--- src/rtl/huffman_pkg.sv ---
// Shared types and constants for the Huffman bit-feed controller.
// Symbol codes 1..18 are the only legal decoder outputs.
package huffman_pkg;

    localparam int SYM_W   = 5;
    localparam int SYM_MIN = 1;
    localparam int SYM_MAX = 18;

    typedef logic [SYM_W-1:0] sym_t;

    typedef enum logic [1:0] {
        IDLE,
        RUN,
        DRAIN,
        DONE
    } feed_state_t;

    function automatic logic sym_in_range(input sym_t s);
        return (s >= sym_t'(SYM_MIN)) && (s <= sym_t'(SYM_MAX));
    endfunction

endpackage

--- src/rtl/huffman_feed_ctrl_if.sv ---
// Byte-in and symbol-out valid/ready streams of the feed controller.
// The controller takes the slave side; the producer/consumer the master side.
interface huffman_feed_ctrl_if;
    import huffman_pkg::*;

    logic [7:0] in_data;
    logic       in_valid;
    logic       in_ready;
    sym_t       sym_data;
    logic       sym_valid;
    logic       sym_ready;

    modport slave (
        input  in_data,
        input  in_valid,
        output in_ready,
        output sym_data,
        output sym_valid,
        input  sym_ready
    );

    modport master (
        output in_data,
        output in_valid,
        input  in_ready,
        input  sym_data,
        input  sym_valid,
        output sym_ready
    );

endinterface

--- src/rtl/huffman_sym_fifo.sv ---
// Small synchronous symbol FIFO with a free-entry count.
// DEPTH must be a power of two so the pointers wrap naturally.
module huffman_sym_fifo
    import huffman_pkg::*;
#(
    parameter int DEPTH = 4
) (
    input  logic                     clk,
    input  logic                     rst,
    input  logic                     push,
    input  sym_t                     wdata,
    input  logic                     pop,
    output sym_t                     rdata,
    output logic                     valid,
    output logic [$clog2(DEPTH):0]   free_cnt
);

    localparam int AW = $clog2(DEPTH);
    localparam int CW = AW + 1;

    sym_t          mem_q [DEPTH];
    logic [AW-1:0] wr_q, wr_d;
    logic [AW-1:0] rd_q, rd_d;
    logic [CW-1:0] cnt_q, cnt_d;
    logic          do_push, do_pop;

    always_comb begin
        do_pop  = pop && (cnt_q != '0);
        do_push = push && ((cnt_q != CW'(DEPTH)) || do_pop);
        wr_d    = do_push ? wr_q + AW'(1) : wr_q;
        rd_d    = do_pop ? rd_q + AW'(1) : rd_q;
        cnt_d   = cnt_q;
        unique case ({do_push, do_pop})
            2'b10:   cnt_d = cnt_q + CW'(1);
            2'b01:   cnt_d = cnt_q - CW'(1);
            default: cnt_d = cnt_q;
        endcase
    end

    always_ff @(posedge clk or posedge rst) begin
        if (rst) begin
            wr_q  <= '0;
            rd_q  <= '0;
            cnt_q <= '0;
        end else begin
            wr_q  <= wr_d;
            rd_q  <= rd_d;
            cnt_q <= cnt_d;
        end
    end

    always_ff @(posedge clk) begin
        if (do_push) mem_q[wr_q] <= wdata;
    end

    // Storage is not reset, so the output is masked while empty.
    assign valid    = (cnt_q != '0);
    assign rdata    = valid ? mem_q[rd_q] : '0;
    assign free_cnt = CW'(DEPTH) - cnt_q;

endmodule

--- src/rtl/huffman_feed_ctrl.sv ---
// Frame sequencer: serialises code bytes into the Huffman decoder and
// queues decoded symbols until the programmed frame length is reached.
module huffman_feed_ctrl
    import huffman_pkg::*;
#(
    parameter int OUT_DEPTH = 4,
    parameter int LEN_W     = 16
) (
    input  logic                 clk,
    input  logic                 rst,
    input  logic                 start,
    input  logic [LEN_W-1:0]     frame_len,
    huffman_feed_ctrl_if.slave   bus,
    output logic                 dec_bit_in,
    output logic                 dec_bit_en,
    output logic                 dec_clear,
    input  sym_t                 dec_symbol,
    input  logic                 dec_valid,
    output logic                 busy,
    output logic                 done,
    output logic                 err
);

    localparam int CW = $clog2(OUT_DEPTH) + 1;

    feed_state_t      state_q, state_d;
    logic [LEN_W-1:0] rem_q, rem_d;
    logic [7:0]       sreg_q, sreg_d;
    logic [3:0]       bits_q, bits_d;
    logic             err_q, err_d;
    logic             clr_q, clr_d;

    logic [CW-1:0]    free_cnt;
    logic             run, load, issue, capture, sym_ok;
    logic             fifo_push, fifo_pop, last;

    always_comb begin
        run       = (state_q == RUN);
        load      = run && (bits_q == 4'd0) && bus.in_valid;
        capture   = run && dec_valid && (rem_q != '0);
        sym_ok    = sym_in_range(dec_symbol);
        fifo_push = capture && sym_ok;
        last      = fifo_push && (rem_q == LEN_W'(1));
        fifo_pop  = bus.sym_valid && bus.sym_ready;
        // A second free slot covers the symbol still inside the decoder.
        issue     = run && (bits_q != 4'd0) &&
                    (free_cnt >= CW'(2)) && !last;
    end

    always_comb begin
        state_d = state_q;
        rem_d   = rem_q;
        sreg_d  = sreg_q;
        bits_d  = bits_q;
        err_d   = err_q;
        clr_d   = 1'b0;
        unique case (state_q)
            IDLE: begin
                if (start) begin
                    err_d = 1'b0;
                    rem_d = frame_len;
                    if (frame_len == '0) begin
                        state_d = DONE;
                    end else begin
                        state_d = RUN;
                        clr_d   = 1'b1;
                    end
                end
            end
            RUN: begin
                if (load) begin
                    sreg_d = bus.in_data;
                    bits_d = 4'd8;
                end else if (issue) begin
                    sreg_d = {sreg_q[6:0], 1'b0};
                    bits_d = bits_q - 4'd1;
                end
                if (capture && !sym_ok) err_d = 1'b1;
                if (fifo_push) rem_d = rem_q - LEN_W'(1);
                if (last) begin
                    state_d = DRAIN;
                    bits_d  = 4'd0;
                end
            end
            DRAIN: begin
                if ((free_cnt == CW'(OUT_DEPTH)) ||
                    ((free_cnt == CW'(OUT_DEPTH - 1)) && fifo_pop))
                    state_d = DONE;
            end
            DONE: state_d = IDLE;
            default: state_d = IDLE;
        endcase
    end

    always_ff @(posedge clk or posedge rst) begin
        if (rst) begin
            state_q <= IDLE;
            rem_q   <= '0;
            sreg_q  <= '0;
            bits_q  <= '0;
            err_q   <= 1'b0;
            clr_q   <= 1'b0;
        end else begin
            state_q <= state_d;
            rem_q   <= rem_d;
            sreg_q  <= sreg_d;
            bits_q  <= bits_d;
            err_q   <= err_d;
            clr_q   <= clr_d;
        end
    end

    huffman_sym_fifo #(.DEPTH(OUT_DEPTH)) u_fifo (
        .clk      (clk),
        .rst      (rst),
        .push     (fifo_push),
        .wdata    (dec_symbol),
        .pop      (fifo_pop),
        .rdata    (bus.sym_data),
        .valid    (bus.sym_valid),
        .free_cnt (free_cnt)
    );

    assign bus.in_ready = run && (bits_q == 4'd0);
    assign dec_bit_en   = issue;
    assign dec_bit_in   = issue & sreg_q[7];
    assign dec_clear    = clr_q;
    assign busy         = (state_q != IDLE);
    assign done         = (state_q == DONE);
    assign err          = err_q;

endmodule

--- src/flat_wrapper.sv ---
// flat-port wrapper written by rule: the top's interface ports become plain ports
module huffman_feed_ctrl_flat import huffman_pkg::*;
#(
    parameter int OUT_DEPTH = 4,
    parameter int LEN_W     = 16
)
  (clk, rst, start, frame_len, dec_bit_in, dec_bit_en, dec_clear, dec_symbol, dec_valid, busy, done, err, bus_in_data, bus_in_valid, bus_in_ready, bus_sym_data, bus_sym_valid, bus_sym_ready);
  huffman_feed_ctrl_if bus_i ();
  input  logic clk;
  input  logic rst;
  input  logic start;
  input  logic [LEN_W-1:0] frame_len;
  output logic dec_bit_in;
  output logic dec_bit_en;
  output logic dec_clear;
  input  sym_t dec_symbol;
  input  logic dec_valid;
  output logic busy;
  output logic done;
  output logic err;
  input wire logic [$bits(bus_i.in_data)-1:0] bus_in_data;
  input wire logic [$bits(bus_i.in_valid)-1:0] bus_in_valid;
  output wire logic [$bits(bus_i.in_ready)-1:0] bus_in_ready;
  output wire logic [$bits(bus_i.sym_data)-1:0] bus_sym_data;
  output wire logic [$bits(bus_i.sym_valid)-1:0] bus_sym_valid;
  input wire logic [$bits(bus_i.sym_ready)-1:0] bus_sym_ready;
  assign bus_i.in_data = bus_in_data;
  assign bus_i.in_valid = bus_in_valid;
  assign bus_in_ready = bus_i.in_ready;
  assign bus_sym_data = bus_i.sym_data;
  assign bus_sym_valid = bus_i.sym_valid;
  assign bus_i.sym_ready = bus_sym_ready;
  huffman_feed_ctrl #(.OUT_DEPTH(OUT_DEPTH), .LEN_W(LEN_W)) u_core (.clk(clk), .rst(rst), .start(start), .frame_len(frame_len), .bus(bus_i), .dec_bit_in(dec_bit_in), .dec_bit_en(dec_bit_en), .dec_clear(dec_clear), .dec_symbol(dec_symbol), .dec_valid(dec_valid), .busy(busy), .done(done), .err(err));
endmodule
--- config.mk ---
export PLATFORM = ihp-sg13g2
export DESIGN_NAME = huffman_feed_ctrl_flat
export DESIGN_NICKNAME = d
export VERILOG_FILES = /design/src/rtl/huffman_pkg.sv /design/src/rtl/huffman_feed_ctrl_if.sv /design/src/rtl/huffman_sym_fifo.sv /design/src/rtl/huffman_feed_ctrl.sv /design/src/flat_wrapper.sv
export SDC_FILE = /design/constraint.sdc
export NUM_CORES = 1
export LEC_CHECK = 0
export ABC_AREA = 1
export BUFFER_PORTS_ARGS = -buffer_cell sg13g2_buf_4
export CAP_MARGIN = 10
export CORE_MARGIN = 24
export CORE_UTILIZATION = 31
export CTS_CLUSTER_SIZE = 4
export DETAILED_ROUTE_END_ITERATION = 7
export HOLD_SLACK_MARGIN = 0.1
export SLEW_MARGIN = 30
export SYNTH_ARGS = -nofsm -noshare
export SYNTH_HDL_FRONTEND = slang
export SYNTH_SLANG_ARGS = --single-unit
--- constraint.sdc ---
create_clock -name clk -period 3.76 [get_ports clk]
set_clock_uncertainty 0.2 [all_clocks]
set_input_delay 0.564 -clock clk [delete_from_list [all_inputs] [get_ports clk]]
set_output_delay 0.564 -clock clk [all_outputs]
set_load 0.1 [all_outputs]
* After elaboration in Yosys (flattened, before gate mapping)
Memory sizes are Yosys's and may differ from the RTL's.
Index checks and enable logic that the tools add are counted.
** Storage, ports and cells
- Output and inout bits :: 13
- Flip-flop bits (word level) :: 39
- Memories :: 1
- RAM bits :: 20
- Word-level logic and storage cells :: 93
** Operators by class
- Bitwise logic cells :: 1
- Reduce and logical (&&, ||, !) cells :: 35
- Equality and inequality tests :: 14
- $lt $le $gt $ge :: 3
- Multiplexer cells :: 23
- Add/subtract/negate cells :: 7
** Memory list
- u_core.u_fifo.mem_q :: depth 4, width 5, rd ports 1, clocked after Yosys merged registers in 0, wr ports 1, RTL line huffman_sym_fifo.sv:21 : sym_t mem_q [DEPTH];
** Operators by type and width (number)
- $mux W16 :: 2
- $pmux W16 S2 :: 1
- $eq A16 B1 Y1 const B :: 1
- $logic_not A16 Y1 :: 1
- $mux W8 :: 2
- $reduce_bool A16 Y1 :: 1
- $sub A16 B1 Y16 const B :: 1
- $logic_and A1 B1 Y1 :: 15
- $mux W4 :: 3
- $reduce_and A3 Y1 :: 3
- $mux W2 :: 4
- $ne A2 B2 Y1 const B :: 4
- $pmux W2 S4 :: 1
- $reduce_bool A2 Y1 :: 4
- $mux W1 :: 7
- $eq A2 B2 Y1 const B :: 3
- $pmux W3 S2 :: 1
- $reduce_bool A3 Y1 :: 2
- $ge A5 B1 Y1 const B :: 1
- $le A5 B5 Y1 const B :: 1
- $mux W5 :: 1
- $add A2 B1 Y2 const B :: 2
- $eq A2 B1 Y1 const B :: 2
- $logic_not A4 Y1 :: 1
- other kinds (16) :: 19

* Logic depth before layout (Yosys ltp)
Gate-level depths: netlist (run 1).
- Depth after elaboration :: 10
- Mapped depth :: 12

* By module
Synthesis (run 1) repeated with hierarchy kept, for this count alone.
** Second synthesis, totals
- Cell total of the unflattened synthesis :: 439
- Area, all modules :: 6174.3 um^2
** By module, submodules not included
- huffman_feed_ctrl :: area each 3750.3 um^2, times used 1, cells each 282
- huffman_sym_fifo :: area each 2424.0 um^2, times used 1, cells each 157

* Least setup slack after synthesis (run 1)
OpenSTA, ideal clock, no wires.
- Path kind :: input-to-output
- Start point :: input dec_symbol[4]
- End point :: output dec_bit_in
- Arrival time :: 1824 ps
- Buffers on the path :: 2
- Stages :: 9
- Slack :: 1172 ps
- Path through :: inv_1 -> nand4_1 -> nand3_1 -> nor2_2 -> nand2_2 -> nand3_1 -> buf_4 -> buf_8 -> nor2b_1
** On the way
- Longest elaborated chain between the ends :: 7
- Elaborated cells between the ends (all ways) :: 8
** RTL lines
- start, declared :: RTL line flat_wrapper.sv:16 : input sym_t dec_symbol;
- $ge A5 B1 Y1 / $le A5 B5 Y1 (equally long branches) :: RTL line huffman_pkg.sv:19 : return (s >= sym_t'(SYM_MIN)) && (s <= sym_t'(SYM_MAX));
- $logic_and A1 B1 Y1 (*) :: RTL line huffman_pkg.sv:19
- $logic_and A1 B1 Y1 (*) :: RTL line huffman_feed_ctrl.sv:42 : fifo_push = capture && sym_ok;
- $logic_and A1 B1 Y1 (*) :: RTL line huffman_feed_ctrl.sv:43 : last = fifo_push && (rem_q == LEN_W'(1));
- $logic_not A1 Y1 (*) :: RTL line huffman_feed_ctrl.sv:47 : (free_cnt >= CW'(2)) && !last;
- $logic_and A1 B1 Y1 (*) :: RTL line huffman_feed_ctrl.sv:47
- $and A1 B1 Y1 (*) :: RTL line huffman_feed_ctrl.sv:126 : assign dec_bit_in = issue & sreg_q[7];
- end, declared :: RTL line flat_wrapper.sv:13 : output logic dec_bit_in;
Every way passes the cells marked *; elsewhere a longest branch is shown, timed or not.

* Worst setup path after layout (run 1)
- Start point :: register u_core.rem_q[0]
- End point :: output dec_bit_en
** On the way
- Longest elaborated chain between the ends :: 6
- Elaborated cells between the ends (all ways) :: 7
** RTL lines
- start, declared :: RTL line huffman_feed_ctrl.sv:27 : logic [LEN_W-1:0] rem_q, rem_d;
- start signal, assigned :: RTL line huffman_feed_ctrl.sv:105 : rem_q <= rem_d;
- $reduce_bool A16 Y1 :: RTL line huffman_feed_ctrl.sv:40 : capture = run && dec_valid && (rem_q != '0);
- $logic_and A1 B1 Y1 :: RTL line huffman_feed_ctrl.sv:40
- $logic_and A1 B1 Y1 :: RTL line huffman_feed_ctrl.sv:42
- $logic_and A1 B1 Y1 (*) :: RTL line huffman_feed_ctrl.sv:43
- $logic_not A1 Y1 (*) :: RTL line huffman_feed_ctrl.sv:47
- $logic_and A1 B1 Y1 (*) :: RTL line huffman_feed_ctrl.sv:47
- end, declared :: RTL line flat_wrapper.sv:14 : output logic dec_bit_en;
Marked as above.

==> impl_results.md, run 1 <==
- Tapcell Cnt: 0
- Worst path max stage delay: 0.21 ns
- Worst Setup End Kind: primary output
- Critical path buffers and inverters: 1
- Max Freq: 424 MHz
- Fraction of synthesized cell area in xor and xnor cells: 0.0193
- Cts repair resizes: 0
- Mux cell area share after synthesis: 0.00302
- Post-synthesis cell count: 424
- Slowest-stage cell, CP: dfrbpq_1
- Fin crit share: 0.627
- First-pass GRT wire length: 19300 µm
- Syn avg cell area: 14.2 µm²
- Final min period: 2.36 ns
- DP HPWL: 9240 µm
- Fillers: 1163
- Max VDD drop: 3670 µV
- Row cnt: 36
- Die width: 187 µm
- Gpl congestion: 0.513
- ANT nets after route: 0
- Dpl cell area: 6880 µm²
- Most frequent cells in the layout: nand2_1, dfrbpq_1, o21ai_1, buf_4, inv_1
- Max FO, Critical Path: 7
- DRC Markers: 0
- Max clock buf depth: 2
- Vias/cell: 5.59
- Hold WC Path Type: reg2reg
- YS warnings: 1
- Drt total wl: 11900 µm
- Design Power: 3490 µW
- Max Slew Vio Count: 0
- Logic pwr share: 0.372
- DR vias: 3040
- Area contributors post-synth: dfrbpq_1, nand2_1, o21ai_1
- Top Ports: 48
- Setup-failing EPs final: 0
- Setup repair after global routing missed its margin: no
- Status: complete, but fails checks
- Worst Hold Launch: u_core.u_fifo.mem_q[2][1]
- Layout area overhead: 32.1%
- Drt wl/cell: 21.8 µm
- Max-fanout violation count: 1
- ANT cells: 0
- First-pass DRT Iterations: 4
- Drt initial violations: 111
- Worst slew margin: 0.859
- CTS root buffer: buf_8
- Most common library cell in the layout ignoring fill and taps: nand2_1
- Maxcap violations: 0
- Origin of the worst setup path: u_core.rem_q[0]
- Yosys cell types: 28
- CP Launch Type: register
- Clock share of power: 0.250
- Cell Pwr Density: 440 nW/µm²
- Hold Fails Final Rpt: 0
- Flops & latches, synth: 59
- Num CTS Buffers: 17
- Die area: 35000 µm²
- Hold_buf cts: 17
- CP Cell Sequence: nor2_2, nand2_2, nor2_2, nand3_1, nand2_2, nor2_2, nand2_2, nand2_1, nor2b_2, buf_4
- Simple-gate share of the synthesized area: 0.293
- Top delay family on crit path: simple AND/OR/NAND/NOR gates
- Starting Density: 0.318
- Internal power: 2340 µW
- Sw Share: 0.330
- Setup bufs post-CTS: 0
- Final std cells w/o fill: 544
- Input/output buffers: 47
- Pin count of the biggest net entering global routing: 17
- P_sw: 1150 µW
- Yosys top cell by area: dfrbpq_1
- Compound-Gate Fraction of Synth Area: 0.137
- Leakage power: 0.740 µW
- Placed cells: 505
- Reg2reg start: u_core.rem_q[0]
- Core ar.: 18900 µm²
- Largest family of logic cells by synthesized area: simple AND/OR/NAND/NOR gates
- Clock sink count: 59
- Slew @ Worst Pin: 0.355 ns
- Fin area: 7930 µm²
- Mapped Area: 6010 µm²
- Post-synth top area share: 0.481
- Total gr overflow: 0
- Seq pwr share: 0.378
- Layout net count: 576
- Gr usage total: 0.0488
- Main flop type after synthesis: dfrbpq_1
- Critical Path AT: 1.59 ns
- Share of cells above drive strength 1: 0.158
- Clock latency on the worst-skew pair: 0.29 ns
- TNS Setup: 0 ns
- Crit Path Category: reg2out
- Initial antenna violation count: 0
- Clk slew on worst S/H paths: 0.03 ns
- Register area share after synthesis: 0.481
- TritonCTS clock tree: done
- WP data required: 3.00 ns
- Die height: 187 µm
- Vias in the first global route: 3169
- Failing checks: fanout limit
- H-tree Lvls: 4
synthesized netlist by cell type (3+ instances only):
library cell,n
nand2_2,10
o21ai_1,48
a21oi_1,38
a22oi_1,3
nand3_1,28
nor4_1,4
inv_1,41
nor2_1,32
nor2_2,7
dfrbpq_1,59
xnor2_1,8
nand2_1,77
nand2b_1,25
buf_1,4
buf_4,5
nand4_1,3
nor2b_1,14
nor3_1,5
layout make-up:
class | instances | area (µm²) | area share
Tie cell | 20 | 145 | 0.0183
Inverter | 44 | 252 | 0.0318
Clock inverter | 5 | 27.2 | 0.00343
Timing Repair Buffer | 90 | 1150 | 0.145
Multi-Input combinational cell | 309 | 2720 | 0.343
Clock buffer | 17 | 749 | 0.0944
Sequential cell | 59 | 2890 | 0.364
tightest hold or removal path, stage by stage, from the launching register on:
cell and delay, ns:
dfrbpq_1 0.18, nand2_1 0.04, o21ai_1 0.04
per-layer routing:
metal | vias up | track usage | wire, µm
Metal5 | - | 0 | 6
Metal4 | 2 | 0.00117 | 345
Metal3 | 62 | 0.0751 | 5180
Metal2 | 1326 | 0.125 | 6350
Metal1 | 1650 | - | -
final timing paths:
check | end | slack (ns) | cells past startpoint
worst max-delay path | dec_bit_en | 1.40 | 10
worst min-delay path | u_core.u_fifo.mem_q[2][1] | 0.1 | 2
worst max register to register | u_core.bits_q[3] | 1.90 | 13
worst min register to register | u_core.u_fifo.mem_q[2][1] | 0.1 | 2
max in group asynchronous | u_core.bits_q[1] | 2.28 | 5
min in group asynchronous | u_core.rem_q[8] | 0.38 | 2
metrics by stage:
step,setup WS (ns),hold slack [ns],utilization
final,1.40,0.0966,0.420
after CTS,1.34,0.100,0.420
after global placement,1.50,0.0739,0.364
after detailed placement,1.46,0.0778,0.364
after global routing,1.22,0.111,0.420
after floorplan,1.17,0.0602,-
power by group through the flow:
stage          logic [µW]  registers [µW]  clock network, µW
2_1_floorplan         930            1310                  0
3_3_place_gp         1180            1320                  0
3_5_place_dp         1200            1330                  0
4_1_cts              1310            1320                886
5_1_grt              1430            1340                914
6_report             1300            1320                872
logic make-up after synthesis:
| logic type | count (synthesis) |
|---|---|
| buffers and inverters | 55 |
| and+or+nand+nor | 210 |
| AOI/OAI and AO/OA | 90 |
| other | 1 |
| xor gates and xnor gates | 8 |
| DFF | 59 |
| muxes | 1 |
sequential cells by signal, indices dropped and copies added (netlist names):
name / cells
u_core.u_fifo.mem_q: 20
u_core.rem_q: 16
u_core.sreg_q: 8
u_core.bits_q: 4
u_core.u_fifo.cnt_q: 3
u_core.state_q: 2
u_core.u_fifo.rd_q: 2
u_core.u_fifo.wr_q: 2
u_core.dec_clear: 1
u_core.err: 1
No activity file was read; power rests on OpenSTA's default activity.
==> inputs of run 2 (changes only) <==
==> constraint.sdc (replaced) <==
create_clock -name clk -period 2.25 [get_ports clk]
set_clock_uncertainty 0.2 [all_clocks]
set_input_delay 0.3375 -clock clk [delete_from_list [all_inputs] [get_ports clk]]
set_output_delay 0.3375 -clock clk [all_outputs]
set_load 0.1 [all_outputs]
==> run 2 against run 1 <==
- the run still ends with fanout limit unresolved
- critical endpoint is now u_core.sreg_q[0]
- setup slack got worse by 1.3 ns
- register-to-register slack got worse by 1.8 ns
- hold slack improved by 0.0019 ns
- sequential power rose by 67%
- cell count rose by 3.1%
- core utilization rose by 1.4 points
- global-route usage rose by 0.11 points
- first-iteration DRC count rose by 28%
- final area rose by 3.4%
==> impl_results.md, run 2 (synthesis results as in run 1) <==
- Die height: 187 µm (unchanged)
- Regs by FF count: u_core.u_fifo.mem_q (20), u_core.rem_q (16), u_core.sreg_q (8)
- Crit Path Category: reg2reg
- Vias/cell: 5.68 (+1.6%)
- Max VDD drop: 27200 µV (+640%)
- Top delay family on crit path: simple AND/OR/NAND/NOR gates
- Pin count of the biggest net entering global routing: 17 (unchanged)
- Drt initial violations: 142 (+28%)
- Leakage power: 0.726 µW (-1.8%)
- Layout area overhead: 36.6%
- Max Freq: 475 MHz
- Setup-failing EPs final: 0 (unchanged)
- Status: complete, but fails checks
- Worst slack, placed: 0.361 ns (-1.10 ns)
- Worst path max stage delay: 0.38 ns (+0.17 ns)
- CP Launch Type: register
- Die area: 35000 µm² (unchanged)
- Maxcap violations: 0 (unchanged)
- Critical path buffers and inverters: 3 (+2)
- Worst Setup End Kind: register
- Fin crit share: 0.935
- Max FFs per register: 20 (unchanged)
- Tapcell Cnt: 0 (unchanged)
- First-pass DRT Iterations: 4 (unchanged)
- Input/output buffers: 47 (unchanged)
- Metal2 wire length: 6790 µm (+6.9%)
- Clk slew on worst S/H paths: 0.03 ns (about the same)
- Drt total wl: 12300 µm (+3.6%)
- Top Ports: 48 (unchanged)
- Max Slew Vio Count: 0 (unchanged)
- Most frequent cells in the layout: nand2_1, dfrbpq_1, o21ai_1, inv_1, buf_4
- WP data required: 2.22 ns (-0.78 ns)
- Gr usage total: 0.0499 (+0.00114)
- Starting Density: 0.318 (unchanged)
- Final min period: 2.10 ns
- Critical Path AT: 2.07 ns (+0.48 ns)
- Max clock buf depth: 2 (unchanged)
- Slowest-stage cell, CP: dlygate4sd3_1
- Initial antenna violation count: 0 (unchanged)
- Num CTS Buffers: 17 (unchanged)
- CTS root buffer: buf_8
- Most common library cell in the layout ignoring fill and taps: nand2_1
- Cell Pwr Density: 720 nW/µm² (+64%)
- Core ar.: 18900 µm² (unchanged)
- Most flops, register: u_core.u_fifo.mem_q
- Setup ws final: 0.147 ns (-1.26 ns)
- Design Power: 5910 µW (+69%)
- DRC Markers: 0 (unchanged)
- ANT nets after route: 0 (unchanged)
- H-tree Lvls: 4 (unchanged)
- Share of cells above drive strength 1: 0.162 (+0.00412)
- Layout net count: 593 (+3.0%)
- Routed wl Metal3: 5290 µm (+2.0%)
- Worst slew margin: 0.844 (-0.0147)
- Gpl congestion: 0.511 (-0.29%)
- Hold WC Path Type: reg2reg
- Final std cells w/o fill: 561 (+3.1%)
- Total gr overflow: 0 (unchanged)
- DR vias: 3184 (+4.7%)
- Clock sink count: 59 (unchanged)
- Placed cells: 505 (unchanged)
- DP HPWL: 9290 µm (+0.54%)
- Hold Fails Final Rpt: 0 (unchanged)
- Clock latency on the worst-skew pair: 0.29 ns (about the same)
- Slew @ Worst Pin: 0.392 ns (+0.0370 ns)
- Failing checks: fanout limit
- Vias in the first global route: 3204 (+1.1%)
- Routed wl Metal4: 234 µm (-32%)
- Util after Layout: 0.435 (+0.0144)
- Row cnt: 36 (unchanged)
- CP Cell Sequence: nor2_2, nand2_2, nor2_2, nand3_1, nand2_2, nor2_2, nand2_2, nand3_1, buf_2, buf_2, nand3_1, nand2_1, dlygate4sd3_1
- Max-fanout violation count: 1 (unchanged)
- ANT cells: 0 (unchanged)
- Drt wl/cell: 21.9 µm (+0.45%)
- Max FO, Critical Path: 8 (+1)
- TritonCTS clock tree: done
- First-pass GRT wire length: 19500 µm (+1.1%)
- Die width: 187 µm (unchanged)
run 2: repair_timing:
item,4_1_cts,5_1_grt
setup buffers,0,4
hold endpoints to repair,32,0
hold buffers,30,0
setup endpoints to repair,0,3
gates resized for setup,0,6
run 2: metal layers:
layer	global-route usage	part of all wire
Metal2	0.127	0.55
Metal3	0.0779	0.43
Metal4	0	0.019
Metal5	0	0
run 2: power breakdown:
part	switching, µW	internal (µW)
logic	1380	858
clock network	401	1070
registers	179	2030
total	1960	3950
run 2: tightest hold or removal path, stage by stage, from the launching register on:
cell and delay (ns):
dfrbpq_1 0.18, o21ai_1 0.04, nand2_1 0.04
run 2: area by class of cell:
cell class / instances / area, µm²
sequential: 59 / 2890
tie: 20 / 145
clock inverter: 5 / 27.2
multi-input combinational: 309 / 2730
clock buffer: 17 / 749
timing repair buffer: 107 / 1410
fill: 1160 / 10700
inverter: 44 / 252
run 2: metrics by stage:
| stage | hold WS (ns) | cell area, µm² | TNS [ns] |
|---|---|---|---|
| floorplan | 0.0602 | 6140 | 0 |
| global placement | 0.0735 | 6880 | 0 |
| detailed placement | 0.0760 | 6880 | 0 |
| CTS | 0.100 | 8150 | 0 |
| global route | 0.103 | 8210 | -0.00892 |
| finish | 0.0986 | 8210 | 0 |
run 2: final timing paths:
| check | end | slack [ns] | start | cells after the start |
|---|---|---|---|---|
| min | u_core.rem_q[15] | 0.1 | u_core.rem_q[15] | 2 |
| max reg2reg | u_core.sreg_q[0] | 0.15 | u_core.rem_q[0] | 13 |
| max in group asynchronous | u_core.u_fifo.wr_q[0] | 1.18 | rst | 4 |
| max | u_core.sreg_q[0] | 0.15 | u_core.rem_q[0] | 13 |
| min in group asynchronous | u_core.sreg_q[4] | 0.17 | rst | 2 |
| min reg2reg | u_core.rem_q[15] | 0.1 | u_core.rem_q[15] | 2 |
==> inputs of run 3 (changes only) <==
--- a/config.mk
+++ b/config.mk
@@ -9,10 +9,11 @@
 export BUFFER_PORTS_ARGS = -buffer_cell sg13g2_buf_4
 export CAP_MARGIN = 10
 export CORE_MARGIN = 24
-export CORE_UTILIZATION = 31
+export CORE_UTILIZATION = 60
 export CTS_CLUSTER_SIZE = 4
 export DETAILED_ROUTE_END_ITERATION = 7
 export HOLD_SLACK_MARGIN = 0.1
+export PLACE_DENSITY = 0.84
 export SLEW_MARGIN = 30
 export SYNTH_ARGS = -nofsm -noshare
 export SYNTH_HDL_FRONTEND = slang
==> constraint.sdc (replaced) <==
create_clock -name clk -period 2.6 [get_ports clk]
set_clock_uncertainty 0.2 [all_clocks]
set_input_delay 0.39 -clock clk [delete_from_list [all_inputs] [get_ports clk]]
set_output_delay 0.39 -clock clk [all_outputs]
set_load 0.1 [all_outputs]
==> run 3 against run 2 <==
- the run still ends with fanout limit unresolved
- combinational power fell by 17%
- hold slack worse by 0.0032 ns
- sequential cell count unchanged
- wire length is 3.6% lower
- highest routed layer unchanged
- power fell by 24%
- global-route usage grew 2.6 points
- clock power fell by 51%
- core utilization increased by 38 points
- largest power group is now registers
- die area is 37% lower
- final area is 6.9% lower
- sequential power decreased by 13%
- register-to-register slack better by 0.32 ns
==> impl_results.md, run 3 (synthesis results as in run 1) <==
- H-tree Lvls: 4 (unchanged)
- Clk slew on worst S/H paths: 0.03 ns (about the same)
- Gpl congestion: 0.517 (+1.1%)
- Leakage power: 0.176 µW (-76%)
- Gr usage total: 0.0759 (+0.0259)
- Share of cells above drive strength 1: 0.159 (-0.00345)
- Setup-failing EPs final: 0 (unchanged)
- TNS Setup: 0 ns (unchanged)
- Pin count of the biggest net entering global routing: 17 (unchanged)
- Vias/cell: 5.78 (+1.9%)
- Worst slew margin: 0.861 (+0.0177)
- Setup repair after global routing missed its margin: no
- Max FO, Critical Path: 7 (-1)
- Hold WC Path Type: reg2reg
- Crit Path Category: in2out
- First-pass DRT Iterations: 4 (unchanged)
- Most frequent cells in the layout: nand2_1, dfrbpq_1, o21ai_1, buf_4, inv_1
- Max Freq: 407 MHz
- DR vias: 3169 (-0.47%)
- Most common library cell in the layout ignoring fill and taps: nand2_1
- WP data required: 2.01 ns (-0.21 ns)
- Num CTS Buffers: 17 (unchanged)
- Drt initial violations: 219 (+54%)
- Max Slew Vio Count: 0 (unchanged)
- Drt total wl: 11900 µm (-3.6%)
- Input/output buffers: 47 (unchanged)
- Top Ports: 48 (unchanged)
- Starting Density: 0.637 (+0.318)
- Vias in the first global route: 3024 (-5.6%)
- Layout area overhead: 27.3%
- Row cnt: 25 (-31%)
- Die width: 148 µm (-21%)
- Critical Path AT: 1.86 ns (-0.21 ns)
- Clock latency on the worst-skew pair: 0.33 ns (+0.04 ns)
- Design Power: 4470 µW (-24%)
- ANT nets after route: 0 (unchanged)
- Regs by FF count: u_core.u_fifo.mem_q (20), u_core.rem_q (16), u_core.sreg_q (8)
- ANT cells: 0 (unchanged)
- DRC Markers: 0 (unchanged)
- Total gr overflow: 0 (unchanged)
- Max VDD drop: 10100 µV (-63%)
- Most flops, register: u_core.u_fifo.mem_q
- Initial antenna violation count: 0 (unchanged)
- Die height: 148 µm (-21%)
- Core ar.: 9430 µm² (-50%)
- Fin crit share: 0.944
- Clock sink count: 59 (unchanged)
- DP HPWL: 9060 µm (-2.5%)
- Cell Pwr Density: 585 nW/µm² (-19%)
- CTS root buffer: buf_4
- Fillers: 363 (-69%)
- Layout net count: 580 (-2.2%)
- Max-fanout violation count: 1 (unchanged)
- TritonCTS clock tree: done
- Slew @ Worst Pin: 0.347 ns (-0.0443 ns)
- CP Launch Type: primary input
- Die area: 21900 µm² (-37%)
- Drt wl/cell: 21.6 µm (-1.3%)
- First-pass GRT wire length: 18700 µm (-4.5%)
- Tapcell Cnt: 0 (unchanged)
- Worst Setup End Kind: primary output
- Failing checks: fanout limit
- Max FFs per register: 20 (unchanged)
- Max clock buf depth: 2 (unchanged)
- Maxcap violations: 0 (unchanged)
- Final min period: 2.45 ns
- Status: complete, but fails checks
- Hold Fails Final Rpt: 0 (unchanged)
[run 3: cell types whose count changed in the layout (fill, tap and decap cells not counted), moves of 2 or more]
cell / change
buf_4: +3
buf_2: -2
buf_1: -2
dlygate4sd3_1: -9
buf_16: -16
buf_8: +13
[run 3: final cells by class]
cell class / instances / area [µm²] / area share
Clock buffer: 17 / 392 / 0.0513
Inverter: 44 / 252 / 0.0330
Clock inverter: 5 / 27.2 / 0.00356
Multi-Input combinational cell: 309 / 2720 / 0.356
Timing Repair Buffer: 94 / 1220 / 0.159
Tie cell: 20 / 145 / 0.0190
Sequential cell: 59 / 2890 / 0.378
[run 3: path summary, 6_finish.rpt]
| check | startpoint | endpoint | slack, ns | cells after the start |
|---|---|---|---|---|
| max reg2reg | u_core.state_q[0] | u_core.u_fifo.mem_q[0][0] | 0.47 | 11 |
| min reg2reg | u_core.u_fifo.mem_q[1][1] | u_core.u_fifo.mem_q[1][1] | 0.1 | 2 |
| min in group asynchronous | rst | u_core.rem_q[6] | 0.14 | 2 |
| max in group asynchronous | rst | u_core.sreg_q[7] | 1.58 | 4 |
| max | dec_symbol[0] | dec_bit_in | 0.15 | 10 |
| min | u_core.u_fifo.mem_q[1][1] | u_core.u_fifo.mem_q[1][1] | 0.1 | 2 |
[run 3: repair_timing]
action / in CTS / in global routing
resized for setup: 0 / 0
setup buffers: 0 / 0
endpoints found under the hold margin: 24 / 1
hold buffers: 20 / 1
[run 3: power by group]
part           switching, µW  total, µW  internal [µW]
combinational           1170       1840            663
clock                    259        727            468
sequential               157       1910           1750
[run 3: per-layer routing]
metal	share of wire	routed length (µm)	track usage	vias up
Metal4	0.061	719	0.00189	0
Metal5	0	0	0	-
Metal3	0.41	4820	0.112	130
Metal1	-	-	-	1652
Metal2	0.53	6330	0.200	1387
[run 3: through the flow]
step / std cells / utilization / worst slack, ns / hold slack, ns / instance area, µm²
after global routing: 548 / 0.810 / 0.0354 / 0.106 / 7640
after global placement: 505 / 0.729 / 0.543 / 0.0704 / 6880
after detailed placement: 505 / 0.729 / 0.499 / 0.0775 / 6880
after CTS: 547 / 0.808 / 0.155 / 0.101 / 7630
after floorplan: 443 / - / 0.360 / 0.0602 / 6140
final: 548 / 0.810 / 0.146 / 0.0954 / 7640
[run 3: worst max-delay path, stage by stage]
cell and delay, ns:
dlygate4sd3_1 0.36, buf_4 0.08, inv_2 0.06, nand4_1 0.15, nand3_1 0.11, nor2_2 0.11
nand2_2 0.05, nand3_1 0.25, nor2b_1 0.12, buf_4 0.20
